Note: the PDK is modified. The flow below ran on IHP SG13G2 with a modified .lib file, in which the cells' delays, pin capacitances and power were randomly rescaled. The results are therefore not those of the original IHP SG13G2. The other PDK files (.lef, .gds, wire RC) are unchanged.

==> src/rtl/ascon_pkg.sv <==
// Shared constants for the Ascon-128a word loader: FSM encoding, operand width, field indices.
// Handshake: a word transfers on a rising CLK edge where in_valid && in_ready; the host holds data/last stable until then.
package ascon_pkg;

  localparam int OPER_W     = 128;
  localparam int NUM_FIELDS = 4;

  localparam logic [1:0] ST_LOAD = 2'd0;
  localparam logic [1:0] ST_HOLD = 2'd1;
  localparam logic [1:0] ST_DONE = 2'd2;

  localparam logic [1:0] FIELD_SK = 2'd0;
  localparam logic [1:0] FIELD_N  = 2'd1;
  localparam logic [1:0] FIELD_A  = 2'd2;
  localparam logic [1:0] FIELD_P  = 2'd3;

endpackage

==> src/rtl/ascon_loader_fsm.sv <==
// Loader control: state register, word counter and latency counter.
// Emits the operand write strobe with field/slice select and the frame status outputs.
module ascon_loader_fsm
  import ascon_pkg::*;
#(
  parameter int WORD_W   = 32,
  parameter int CORE_LAT = 4
) (
  input  logic                                 CLK,
  input  logic                                 RST,
  input  logic                                 in_valid,
  input  logic                                 in_last,
  output logic                                 in_ready,
  output logic                                 wr_en,
  output logic [1:0]                           wr_field,
  output logic [$clog2(OPER_W/WORD_W)-1:0]     wr_slice,
  output logic                                 vec_valid,
  output logic                                 core_done,
  output logic                                 frame_err,
  output logic [1:0]                           state_dbg
);

  localparam int NW      = 512 / WORD_W;
  localparam int WPF     = OPER_W / WORD_W;
  localparam int CNT_W   = $clog2(NW);
  localparam int SLICE_W = $clog2(WPF);
  localparam int LAT_W   = $clog2(CORE_LAT) + 1;

  localparam logic [CNT_W-1:0] CNT_LAST = CNT_W'(NW - 1);
  localparam logic [LAT_W-1:0] LAT_INIT = LAT_W'(CORE_LAT - 1);

  logic [1:0]       state_q, state_d;
  logic [CNT_W-1:0] cnt_q, cnt_d;
  logic [LAT_W-1:0] lat_q, lat_d;
  logic             err_q, err_d;
  logic             xfer;

  assign xfer = in_valid && (state_q == ST_LOAD);

  always_ff @(posedge CLK or posedge RST) begin
    if (RST) begin
      state_q <= ST_LOAD;
      cnt_q   <= '0;
      lat_q   <= '0;
      err_q   <= 1'b0;
    end else begin
      state_q <= state_d;
      cnt_q   <= cnt_d;
      lat_q   <= lat_d;
      err_q   <= err_d;
    end
  end

  // A framing error is any disagreement between in_last and "this is word NW-1".
  always_comb begin
    state_d = state_q;
    cnt_d   = cnt_q;
    lat_d   = lat_q;
    err_d   = 1'b0;
    case (state_q)
      ST_LOAD: begin
        if (xfer) begin
          err_d = in_last != (cnt_q == CNT_LAST);
          if (cnt_q == CNT_LAST) begin
            state_d = ST_HOLD;
            lat_d   = LAT_INIT;
            cnt_d   = '0;
          end else if (in_last) begin
            cnt_d = '0;
          end else begin
            cnt_d = cnt_q + 1'b1;
          end
        end
      end
      ST_HOLD: begin
        if (lat_q == '0) state_d = ST_DONE;
        else             lat_d   = lat_q - 1'b1;
      end
      ST_DONE: state_d = ST_LOAD;
      default: state_d = ST_LOAD;
    endcase
  end

  always_comb begin
    in_ready  = (state_q == ST_LOAD);
    vec_valid = (state_q == ST_HOLD) || (state_q == ST_DONE);
    core_done = (state_q == ST_DONE);
    frame_err = err_q;
    wr_en     = xfer;
    wr_field  = cnt_q[CNT_W-1 -: 2];
    wr_slice  = cnt_q[SLICE_W-1:0];
    state_dbg = state_q;
  end

endmodule

==> src/rtl/ascon_word_loader.sv <==
// Word-serial operand loader for the Ascon-128a encrypt wrapper; assembles SK/N/A/P MS-word first.
// Define ASCON_LOADER_BSWAP_EN to byte-reverse each host word before storage (little-endian host).
module ascon_word_loader
  import ascon_pkg::*;
#(
  parameter int WORD_W   = 32,
  parameter int CORE_LAT = 4
) (
  input  logic              CLK,
  input  logic              RST,
  input  logic [WORD_W-1:0] in_data,
  input  logic              in_valid,
  input  logic              in_last,
  output logic              in_ready,
  output logic [OPER_W-1:0] SK,
  output logic [OPER_W-1:0] N,
  output logic [OPER_W-1:0] A,
  output logic [OPER_W-1:0] P,
  output logic              vec_valid,
  output logic              core_done,
  output logic              frame_err
);

  localparam int WPF     = OPER_W / WORD_W;
  localparam int SLICE_W = $clog2(WPF);

  logic               wr_en;
  logic [1:0]         wr_field;
  logic [SLICE_W-1:0] wr_slice;
  logic [1:0]         fsm_state;
  logic [WORD_W-1:0]  word_in;
  logic [OPER_W-1:0]  oper_q [NUM_FIELDS];

  ascon_loader_fsm #(
    .WORD_W   (WORD_W),
    .CORE_LAT (CORE_LAT)
  ) u_fsm (
    .CLK       (CLK),
    .RST       (RST),
    .in_valid  (in_valid),
    .in_last   (in_last),
    .in_ready  (in_ready),
    .wr_en     (wr_en),
    .wr_field  (wr_field),
    .wr_slice  (wr_slice),
    .vec_valid (vec_valid),
    .core_done (core_done),
    .frame_err (frame_err),
    .state_dbg (fsm_state)
  );

`ifdef ASCON_LOADER_BSWAP_EN
  always_comb begin
    word_in = '0;
    for (int b = 0; b < WORD_W / 8; b++) begin
      word_in[b*8 +: 8] = in_data[WORD_W-8-b*8 +: 8];
    end
  end
`else
  assign word_in = in_data;
`endif

  // Operands are only ever written while loading, which keeps them frozen for the wrapper.
  always_ff @(posedge CLK or posedge RST) begin
    if (RST) begin
      for (int f = 0; f < NUM_FIELDS; f++) oper_q[f] <= '0;
    end else if (wr_en && fsm_state == ST_LOAD) begin
      for (int f = 0; f < NUM_FIELDS; f++) begin
        for (int s = 0; s < WPF; s++) begin
          if (wr_field == 2'(f) && wr_slice == SLICE_W'(s)) begin
            oper_q[f][OPER_W-1-s*WORD_W -: WORD_W] <= word_in;
          end
        end
      end
    end
  end

  assign SK = oper_q[FIELD_SK];
  assign N  = oper_q[FIELD_N];
  assign A  = oper_q[FIELD_A];
  assign P  = oper_q[FIELD_P];

endmodule

==> config.mk <==
export PLATFORM = ihp-sg13g2
export DESIGN_NAME = ascon_word_loader
export DESIGN_NICKNAME = d
export VERILOG_FILES = /design/src/rtl/ascon_pkg.sv /design/src/rtl/ascon_loader_fsm.sv /design/src/rtl/ascon_word_loader.sv
export SDC_FILE = /design/constraint.sdc
export NUM_CORES = 1
export LEC_CHECK = 0
export BUFFER_PORTS_ARGS = -buffer_cell sg13g2_buf_2
export CORE_MARGIN = 30
export CORE_UTILIZATION = 53
export CTS_CLUSTER_SIZE = 4
export DETAILED_ROUTE_END_ITERATION = 12
export LIB_FILES = /design/modified/sg13g2_stdcell_typ_1p20V_25C.lib
export PLACE_DENSITY = 0.9
export SLEW_MARGIN = 20
export SYNTH_ARGS = -nofsm -noshare
export SYNTH_HDL_FRONTEND = slang
export SYNTH_SLANG_ARGS = --single-unit
==> constraint.sdc <==
create_clock -name CLK -period 7.61 [get_ports CLK]
set_clock_uncertainty 0.05 [all_clocks]
set_input_delay 0.761 -clock CLK [delete_from_list [all_inputs] [get_ports CLK]]
set_output_delay 0.761 -clock CLK [all_outputs]
set_load 0.02 [all_outputs]
==> ihp-sg13g2_excerpts/config.mk <==
# Excerpt of ihp-sg13g2/config.mk
# The design's config.mk overrides what is set with ?=.
export DONT_USE_CELLS += \
sg13g2_lgcp_1 \
sg13g2_sighold \
sg13g2_slgcp_1 \
sg13g2_dfrbp_2
export MIN_ROUTING_LAYER    ?= Metal2
export MAX_ROUTING_LAYER    ?= Metal5
==> ihp-sg13g2_excerpts/tech.lef <==
# Excerpt of ihp-sg13g2/lef/sg13g2_tech.lef
LAYER Metal2
  TYPE ROUTING ;
  DIRECTION VERTICAL ;
  PITCH 0.48 ;
  WIDTH 0.20 ;
END Metal2
LAYER Metal3
  TYPE ROUTING ;
  DIRECTION HORIZONTAL ;
  PITCH 0.42 ;
  WIDTH 0.20 ;
END Metal3
LAYER Metal4
  TYPE ROUTING ;
  DIRECTION VERTICAL ;
  PITCH 0.48 ;
  WIDTH 0.20 ;
END Metal4
LAYER Metal5
  TYPE ROUTING ;
  DIRECTION HORIZONTAL ;
  PITCH 0.42 ;
  WIDTH 0.20 ;
END Metal5
# Excerpt of ihp-sg13g2/lef/sg13g2_stdcell.lef
SITE CoreSite
  CLASS CORE ;
  SIZE 0.48 BY 3.78 ;
END CoreSite
==> ihp-sg13g2_excerpts/setRC.tcl <==
# Excerpt of ihp-sg13g2/setRC.tcl
# kohm/um and pF/um, for estimates until the routed wires are extracted.
set_layer_rc -layer Metal2 -resistance 2.53519E-03 -capacitance 1.69121E-04
set_layer_rc -layer Metal3 -resistance 1.54329E-03 -capacitance 1.82832E-04
set_layer_rc -layer Metal4 -resistance 6.31424E-04 -capacitance 1.66454E-04
set_layer_rc -layer Metal5 -resistance 6.84051E-04 -capacitance 8.57431E-05
set_wire_rc -signal -resistance 2.07259E-03 -capacitance 1.73072E-04
set_wire_rc -clock -resistance 2.48603E-03 -capacitance 1.44812E-04
==> ihp-sg13g2_excerpts/modified/cells.lib <==
/* modified .lib: these are not the original PDK's values */
/* Excerpt of the modified library that the flow read. Cells: for some kinds of gate, the type with
   the most instances after synthesis. Some cells of the worst setup path after synthesis are
   included. Delay tables are given for some arcs of that path, cut to the rows and columns near its
   slews and loads. Where several tables fit an arc's edges, the slowest sets its delay; tables that
   set no delay on this path are left out. Further tables are examples, with their first few index
   points only. Everything else is left out. */
/* /design/modified/sg13g2_stdcell_typ_1p20V_25C.lib (modified) */
library (sg13g2_stdcell_typ_1p20V_25C) {
  delay_model : table_lookup;
  capacitive_load_unit (1,pf);
  leakage_power_unit : "1pW";
  time_unit : "1ns";
  voltage_unit : "1V";
  nom_voltage : 1.2;
  power_lut_template (POWER_7x7ds1) {
    variable_1 : input_transition_time;
    variable_2 : total_output_net_capacitance;
  }
  lu_table_template (TIMING_DELAY_7x7ds1) {
    variable_1 : input_net_transition;
    variable_2 : total_output_net_capacitance;
  }
  power_lut_template (passive_POWER_7x1ds1) {
    variable_1 : input_transition_time;
  }
  cell (sg13g2_a21oi_1) {
    area : 9.072;
    cell_leakage_power : 77.8444;
    pin (Y) {
      direction : "output";
      function : "!((A1*A2)+B1)";
      max_capacitance : 0.3;
      timing () {
        related_pin : "A1";
        timing_sense : negative_unate;
        timing_type : combinational;
        cell_rise (TIMING_DELAY_7x7ds1) {
          index_1 ("0.0186, 0.0966, 0.174");
          index_2 ("0.001, 0.0234");
          values ( \
            "0.045972, 0.175129", \
            "0.0711948, 0.206939", \
            "0.0850019, 0.233683" \
          );
        }
      }
    }
    pin (A1) {
      direction : "input";
      capacitance : 0.002381;
    }
    pin (A2) {
      direction : "input";
      capacitance : 0.0024091;
    }
    pin (B1) {
      direction : "input";
      capacitance : 0.00227385;
    }
  }
  cell (sg13g2_and2_1) {
    area : 9.072;
    cell_leakage_power : 70.1811;
    pin (X) {
      direction : "output";
      function : "(A*B)";
      max_capacitance : 0.3;
      timing () {
        related_pin : "A";
        timing_sense : positive_unate;
        timing_type : combinational;
        cell_rise (TIMING_DELAY_7x7ds1) {
          index_1 ("0.0186, 0.0966, 0.174");
          index_2 ("0.001, 0.0234");
          values ( \
            "0.0563529, 0.11482", \
            "0.0837141, 0.143008", \
            "0.101669, 0.161666" \
          );
        }
      }
    }
    pin (A) {
      direction : "input";
      capacitance : 0.00213575;
    }
    pin (B) {
      direction : "input";
      capacitance : 0.00213034;
    }
  }
  cell (sg13g2_buf_1) {
    area : 7.2576;
    cell_leakage_power : 86.0473;
    pin (X) {
      direction : "output";
      function : "A";
      max_capacitance : 0.3;
      timing () {
        related_pin : "A";
        timing_sense : positive_unate;
        timing_type : combinational;
        cell_rise (TIMING_DELAY_7x7ds1) {
          index_1 ("0.0186, 0.0966");
          index_2 ("0.001, 0.0234");
          values ( \
            "0.0516889, 0.119928", \
            "0.0862933, 0.155197" \
          );
        }
      }
      internal_power () {
        related_pin : "A";
        rise_power (POWER_7x7ds1) {
          index_1 ("0.0186, 0.0966, 0.174");
          index_2 ("0.001, 0.0234, 0.039");
          values ( \
            "0.00422867, 0.00453207, 0.00452428", \
            "0.00402786, 0.00427654, 0.00433337", \
            "0.00405597, 0.0042384, 0.00424478" \
          );
        }
      }
    }
    pin (A) {
      direction : "input";
      capacitance : 0.00169754;
    }
  }
  cell (sg13g2_buf_4) {
    area : 14.5152;
    pin (X) {
      direction : "output";
      function : "A";
      max_capacitance : 1.2;
      timing () {
        related_pin : "A";
        timing_sense : positive_unate;
        timing_type : combinational;
        cell_fall (TIMING_DELAY_7x7ds1) {
          index_1 ("0.0186, 0.0966");
          index_2 ("0.001, 0.0936, 0.156");
          values ( \
            "0.0649424, 0.131712, 0.168541", \
            "0.103839, 0.171657, 0.20865" \
          );
        }
      }
    }
    pin (A) {
      direction : "input";
      capacitance : 0.00277661;
    }
  }
  cell (sg13g2_dfrbpq_1) {
    area : 48.9888;
    cell_leakage_power : 285.889;
    pin (Q) {
      direction : "output";
      function : "IQ";
      max_capacitance : 0.3;
      timing () {
        related_pin : "CLK";
        timing_sense : non_unate;
        timing_type : rising_edge;
        cell_rise (TIMING_DELAY_7x7ds1) {
          index_1 ("0.0186, 0.0966, 0.174");
          index_2 ("0.001, 0.0234, 0.039");
          values ( \
            "0.176633, 0.250358, 0.299305", \
            "0.219088, 0.293463, 0.342541", \
            "0.248094, 0.322332, 0.371398" \
          );
        }
      }
    }
    pin (CLK) {
      direction : "input";
      capacitance : 0.00210496;
      internal_power () {
        rise_power (passive_POWER_7x1ds1) {
          index_1 ("0.0186, 0.0966");
          values ( \
            "0.00972118, 0.00938124" \
          );
        }
      }
    }
    pin (D) {
      direction : "input";
      capacitance : 0.00107891;
    }
    pin (RESET_B) {
      direction : "input";
      capacitance : 0.00386586;
    }
    ff (IQ,IQN) {
      clear : "RESET_B'";
      clocked_on : "CLK";
      next_state : "D";
    }
  }
  cell (sg13g2_inv_1) {
    area : 5.4432;
    cell_leakage_power : 30.8716;
    pin (Y) {
      direction : "output";
      function : "!(A)";
      max_capacitance : 0.3;
      timing () {
        related_pin : "A";
        timing_sense : negative_unate;
        timing_type : combinational;
        cell_rise (TIMING_DELAY_7x7ds1) {
          index_1 ("0.0186, 0.0966");
          index_2 ("0.001, 0.0234");
          values ( \
            "0.0133671, 0.055183", \
            "0.0258917, 0.0827964" \
          );
        }
      }
    }
    pin (A) {
      direction : "input";
      capacitance : 0.00200722;
    }
  }
  cell (sg13g2_mux2_1) {
    area : 18.144;
    cell_leakage_power : 206.925;
    pin (X) {
      direction : "output";
      function : "(!S*A0)+(S*A1)";
      max_capacitance : 0.3;
      timing () {
        related_pin : "S";
        timing_sense : negative_unate;
        timing_type : combinational;
        when : "(A0 * !A1)";
        cell_fall (TIMING_DELAY_7x7ds1) {
          index_1 ("0.0186, 0.0966");
          index_2 ("0.001, 0.0234");
          values ( \
            "0.099797, 0.147372", \
            "0.123834, 0.171358" \
          );
        }
      }
      internal_power () {
        related_pin : "S";
        rise_power (POWER_7x7ds1) {
          index_1 ("0.0186, 0.0966, 0.174");
          index_2 ("0.001, 0.0234, 0.039");
          values ( \
            "0.00599067, 0.00624186, 0.00626001", \
            "0.00593038, 0.00616884, 0.00620739", \
            "0.00590979, 0.00610152, 0.00614218" \
          );
        }
      }
    }
    pin (A0) {
      direction : "input";
      capacitance : 0.00266933;
    }
    pin (A1) {
      direction : "input";
      capacitance : 0.00276923;
    }
    pin (S) {
      direction : "input";
      capacitance : 0.0048483;
    }
  }
  cell (sg13g2_nand2b_1) {
    area : 9.072;
    cell_leakage_power : 59.1643;
    pin (Y) {
      direction : "output";
      function : "!(!A_N*B)";
      max_capacitance : 0.3;
    }
    pin (A_N) {
      direction : "input";
      capacitance : 0.0019507;
    }
    pin (B) {
      direction : "input";
      capacitance : 0.00263207;
    }
  }
  cell (sg13g2_nand3b_1) {
    area : 12.7008;
    pin (Y) {
      direction : "output";
      function : "!(!A_N*B*C)";
      max_capacitance : 0.3;
      timing () {
        related_pin : "B";
        timing_sense : negative_unate;
        timing_type : combinational;
        cell_fall (TIMING_DELAY_7x7ds1) {
          index_1 ("0.0186, 0.0966");
          index_2 ("0.001, 0.0234");
          values ( \
            "0.0348635, 0.1193", \
            "0.0502373, 0.140082" \
          );
        }
      }
    }
    pin (A_N) {
      direction : "input";
      capacitance : 0.00193363;
    }
    pin (B) {
      direction : "input";
      capacitance : 0.00258659;
    }
    pin (C) {
      direction : "input";
      capacitance : 0.00260116;
    }
  }
  cell (sg13g2_nor2_2) {
    area : 10.8864;
    cell_leakage_power : 131.03;
    pin (Y) {
      direction : "output";
      function : "!(A+B)";
      max_capacitance : 0.3;
    }
    pin (A) {
      direction : "input";
      capacitance : 0.00533905;
    }
    pin (B) {
      direction : "input";
      capacitance : 0.00515597;
    }
  }
  cell (sg13g2_nor3_2) {
    area : 16.3296;
    pin (Y) {
      direction : "output";
      function : "!(A+B+C)";
      max_capacitance : 0.6;
      timing () {
        related_pin : "B";
        timing_sense : negative_unate;
        timing_type : combinational;
        cell_rise (TIMING_DELAY_7x7ds1) {
          index_1 ("0.0186, 0.0966, 0.174");
          index_2 ("0.001, 0.0468");
          values ( \
            "0.0653445, 0.272089", \
            "0.090136, 0.301473", \
            "0.104843, 0.327922" \
          );
        }
      }
    }
    pin (A) {
      direction : "input";
      capacitance : 0.00529891;
    }
    pin (B) {
      direction : "input";
      capacitance : 0.00529166;
    }
    pin (C) {
      direction : "input";
      capacitance : 0.0051261;
    }
  }
  cell (sg13g2_o21ai_1) {
    area : 9.072;
    cell_leakage_power : 58.2544;
    pin (Y) {
      direction : "output";
      function : "!((A1+A2)*B1)";
      max_capacitance : 0.3;
      timing () {
        related_pin : "A1";
        timing_sense : negative_unate;
        timing_type : combinational;
        cell_rise (TIMING_DELAY_7x7ds1) {
          index_1 ("0.0186, 0.0966, 0.174");
          index_2 ("0.001, 0.0234, 0.039");
          values ( \
            "0.0608258, 0.203501, 0.301195", \
            "0.086767, 0.232989, 0.330942", \
            "0.103634, 0.258226, 0.356537" \
          );
        }
      }
    }
    pin (A1) {
      direction : "input";
      capacitance : 0.00330412;
    }
    pin (A2) {
      direction : "input";
      capacitance : 0.00327379;
    }
    pin (B1) {
      direction : "input";
      capacitance : 0.00314544;
    }
  }
  cell (sg13g2_or2_1) {
    area : 9.072;
    cell_leakage_power : 80.4265;
    pin (X) {
      direction : "output";
      function : "(A+B)";
      max_capacitance : 0.3;
      timing () {
        related_pin : "A";
        timing_sense : positive_unate;
        timing_type : combinational;
        cell_rise (TIMING_DELAY_7x7ds1) {
          index_1 ("0.0186, 0.0966");
          index_2 ("0.001, 0.0234, 0.039");
          values ( \
            "0.0529847, 0.115001, 0.155828", \
            "0.0879186, 0.150426, 0.191303" \
          );
        }
      }
    }
    pin (A) {
      direction : "input";
      capacitance : 0.00207375;
    }
    pin (B) {
      direction : "input";
      capacitance : 0.00192958;
    }
  }
}
Results with the modified .lib:
======== Cells and area after synthesis, for the excerpt's cell types ========
cells by type
  cell                           count  area (µm²)
  dfrbpq_1                       522    25,572.2
  mux2_1                         512    9,289.7
  buf_1                          70     508.0
  buf_4                          23     333.8
  nand2b_1                       10     90.7
  o21ai_1                        8      72.6
  nor2_2                         7      76.2
  a21oi_1                        5      45.4
  or2_1                          5      45.4
  nor3_2                         4      65.3
  nand3b_1                       3      38.1
  and2_1                         2      18.1
  inv_1                          1      5.4
  types not in the excerpt (13)  70     1,484.1
  total                          1,242  37,645.1

======== Worst setup path after synthesis, arc by arc ========
Ideal clock, no wire load.
start of the path
  path kind ............................... input to register
  arrival at the input port ............... 0.7610 ns
arc by arc
  cell      pins    edge in and out  input transition (ns)  load capacitance (pF)  cell delay (ns)  output arrival (ns)
  buf_1     A -> X  rise -> rise     0.0000                 0.0126                 0.0788           0.8398
  nand3b_1  B -> Y  rise -> fall     0.0629                 0.0027                 0.0501           0.8898
  buf_4     A -> X  fall -> fall     0.0370                 0.0358                 0.0993           0.9891
  nor3_2    B -> Y  fall -> rise     0.0438                 0.0065                 0.0985           1.0876
  buf_8     A -> X  rise -> rise     0.0834                 0.0488                 0.1105           1.1981
  buf_16    A -> X  rise -> rise     0.0416                 0.0489                 0.0797           1.2778
  mux2_1    S -> X  rise -> fall     0.0282                 0.0011                 0.1029           1.3808
at the end point
  data arrival time ....................... 1.3808 ns
  required time ........................... 7.4258 ns
  path slack .............................. 6.0451 ns

Results with the modified .lib:
==> reports/results.tsv <==
metric	value	unit
CP peak stage delay	230	ps
Final Cell Area	49800	sq um
synth top area cells	dfrbpq_1 68%, mux2_1 25%, buf_8 2.3%, buf_1 1.3%, buf_16 1.1%	
wire per inst	52.3	um
setup bufs post-CTS	0	
cell mode on critical path	buf_1	
area of the mapped netlist	37600	sq um
post-synth top area cell	dfrbpq_1	
Ys Warns	1	
final wirelength	108000	um
total gr overflow	0	
Core ar.	70400	sq um
simple-gate area share of the yosys netlist	1.36	%
max-fanout violation count	1	
power per cell area	169	nW/um^2
P_leak	1080	nW
register area share after synthesis	67.9	%
vias in the first global route	14652	
vias per inst	6.89	
crit path buf inv count	12	
Post-Syn Instances	1242	
top-area cell type share of the netlist area	67.9	%
Slew HR	76.6	%
main combinational cell family by area after synthesis	multiplexers	
Syn Area/Cell	30.3	sq um
Cell Area, Placed	42200	sq um
worst path cell trace	buf_2 -> inv_1 -> buf_1 -> buf_1 -> buf_1 -> buf_1 -> buf_1 -> buf_1 -> buf_1 -> buf_1 -> buf_1 -> buf_1	
max frequency	366	MHz
final RePlAce weighted congestion	0.632	
DR iter-0 viols	973	
critical path class	in -> async	
XOR/XNOR Fraction of Synth Area	0	%
clock-pin slew on the worst setup and hold paths	20	ps
CTS buffer count	180	
clk sinks	522	
site row count	70	
Diodes inserted	0	
CP Launch Type	primary input	
routed vias	14220	
delay-heaviest family, CP	buffers and inverters	
setup_tns	0	ps
#FFs+latches synth	522	
Hold Crit Class	reg -> reg	
initial antenna violation count	0	
Initial Utilization	53.5	%
CP required	7840	ps
Clock Latency Late Sink	470	ps
largest net degree at the start of global routing	17	
first-pass GRT wire length	148000	um
Critical Path Sink Type	async pin	
Residual DRC	0	
Hold Buf Count CTS	0	
CP Data Arrival Time	2960	ps
Setup WS pre-CTS	4510	ps
die height	327	um
maxcap violations	0	
clock tree buffer depth	4	
Worst Max-Slew Pin Slew	587	ps
# resized after CTS	0	
Area Growth Syn to Fin	32.2	%
Post-DRT Antenna Nets	0	
setup violators final	0	
CTS root buffer	buf_8	
Mapped Nets	1278	
Synth cell types	26	
share of cells above drive strength 1	36.1	%
slowest cell on the critical path	buf_1	
Final period util	35.9	%
R2R Path Start	u_fsm.state_dbg[0]$_DFFE_PP0P_	
Final Hold Vio Count	0	
DPL Wire Length	77000	um
CTS tree	built	
First-pass DRT Iterations	4	
final net count	2098	
pins over their slew limit	0	
IO buf count	551	
H-tree levels	5	
GRT Total Usage	12.7	%
outcome	finished, violations left	
maximum vdd drop	2.57	mV
CP startpoint	RST	
hold path start	N[67]$_DFFE_PP0P_	
number of well taps	0	
IO Pins	552	
Final WS setup	4880	ps
Max FO, Critical Path	8	
Min Clock Period, post-route	2730	ps
failing checks	max-fanout violations	
die area	107000	sq um
mux cell area share after synthesis	24.7	%
Die X	327	um
RSZ-0062 raised after global routing	no	
post-synthesis compound-gate area fraction	0.342	%
==> path summary, 6_finish.rpt <==
check / endpoint / cells after the start / slack (ps)
worst max-delay path: A[31]$_DFFE_PP0P_ / 12 / 4880
worst min-delay path: N[67]$_DFFE_PP0P_ / 1 / 250
worst max register to register: SK[91]$_DFFE_PP0P_ / 8 / 5280
worst min register to register: N[67]$_DFFE_PP0P_ / 1 / 250
max in group CLK: SK[91]$_DFFE_PP0P_ / 8 / 5270
min in group asynchronous: SK[51]$_DFFE_PP0P_ / 2 / 550
==> cells in the final DEF, fill, tap and decap left out, types with 2 or more instances in the layout <==
| cell | netlist | final |
|---|---|---|
| nor3_2 | 4 | 4 |
| mux2_1 | 512 | 512 |
| dfrbpq_1 | 522 | 522 |
| nand2_1 | 6 | 6 |
| buf_8 | 36 | 33 |
| nand2b_1 | 10 | 10 |
| buf_1 | 70 | 229 |
| or2_1 | 5 | 5 |
| nor2_2 | 7 | 7 |
| o21ai_1 | 8 | 8 |
| buf_2 | 4 | 551 |
| a21oi_1 | 5 | 5 |
| nor3_1 | 2 | 2 |
| buf_16 | 9 | 150 |
| nor2_1 | 3 | 3 |
| nand3b_1 | 3 | 3 |
| nor2b_1 | 3 | 3 |
| and2_1 | 2 | 2 |
| nand3_1 | 2 | 2 |
==> synthesized netlist by cell type (all sizes together) <==
| cell | count |
|---|---|
| dfrbpq | 522 |
| mux2 | 512 |
| buf | 142 |
| nand2b | 10 |
| nor2 | 10 |
| o21ai | 8 |
| nand2 | 6 |
| nor3 | 6 |
| a21oi | 5 |
| or2 | 5 |
| nand3b | 3 |
| nor2b | 3 |
| and2 | 2 |
| nand3 | 2 |
| a22oi | 1 |
| and3 | 1 |
| and4 | 1 |
| inv | 1 |
| nand4 | 1 |
| or3 | 1 |
==> cells by family (layout without fill, tap and decap cells) <==
family                 after synthesis  after routing
flip-flops                         522            522
multiplexers                       512            512
buffers and inverters              143            965
AND/OR/NAND/NOR                     51             51
AO/OA/AOI/OAI                       14             14
==> stage by stage <==
| step | std cells | hold WS [ps] | total power (W) | utilization (%) |
|---|---|---|---|---|
| floorplan | 1242 | 238 | 0.00455 | - |
| global placement | 1880 | 249 | 0.00500 | 59.9 |
| global route | 2064 | 263 | 0.00858 | 70.7 |
| finish | 2064 | 254 | 0.00840 | 70.7 |
| detailed placement | 1880 | 250 | 0.00503 | 59.9 |
| CTS | 2064 | 258 | 0.00838 | 70.7 |
==> area by class of cell <==
type                            count  area, sq um
Sequential cell                   522        25600
Clock inverter                      1         7.26
Timing Repair Buffer              780         6660
Clock buffer                      183         7580
Inverter                            1         5.44
Multi-Input combinational cell    577         9930
Fill cell                        2489        20600
==> routing by layer <==
layer   global-route usage, %  vias up  wire length [um]
Metal3                   19.0      446             45400
Metal5                      0        -                 6
Metal2                   33.0     7368             58900
Metal4                  0.447        2              3690
Metal1                      -     6404                 -
==> registers in the layout (all words and copies together) (netlist names) <==
register	flops
N	128
u_fsm.cnt_q	4
P	128
u_fsm.state_dbg	2
SK	128
u_fsm.lat_q	3
A	128
u_fsm.frame_err	1
==> where the power goes <==
part	switching, W	internal [W]	total (W)
sequential	0.000213	0.00385	0.00406
clock	0.000982	0.00234	0.00332
combinational	0.000665	0.000342	0.00101
==> worst reg2reg max path: cells and delay by family (launching register included) <==
family / cells / stage delay [ps]
buffers and inverters: 4 / 1080
flip-flops: 1 / 220
multiplexers: 1 / 160
AND/OR/NAND/NOR: 3 / 680
Power figures use the tool's default switching activity.
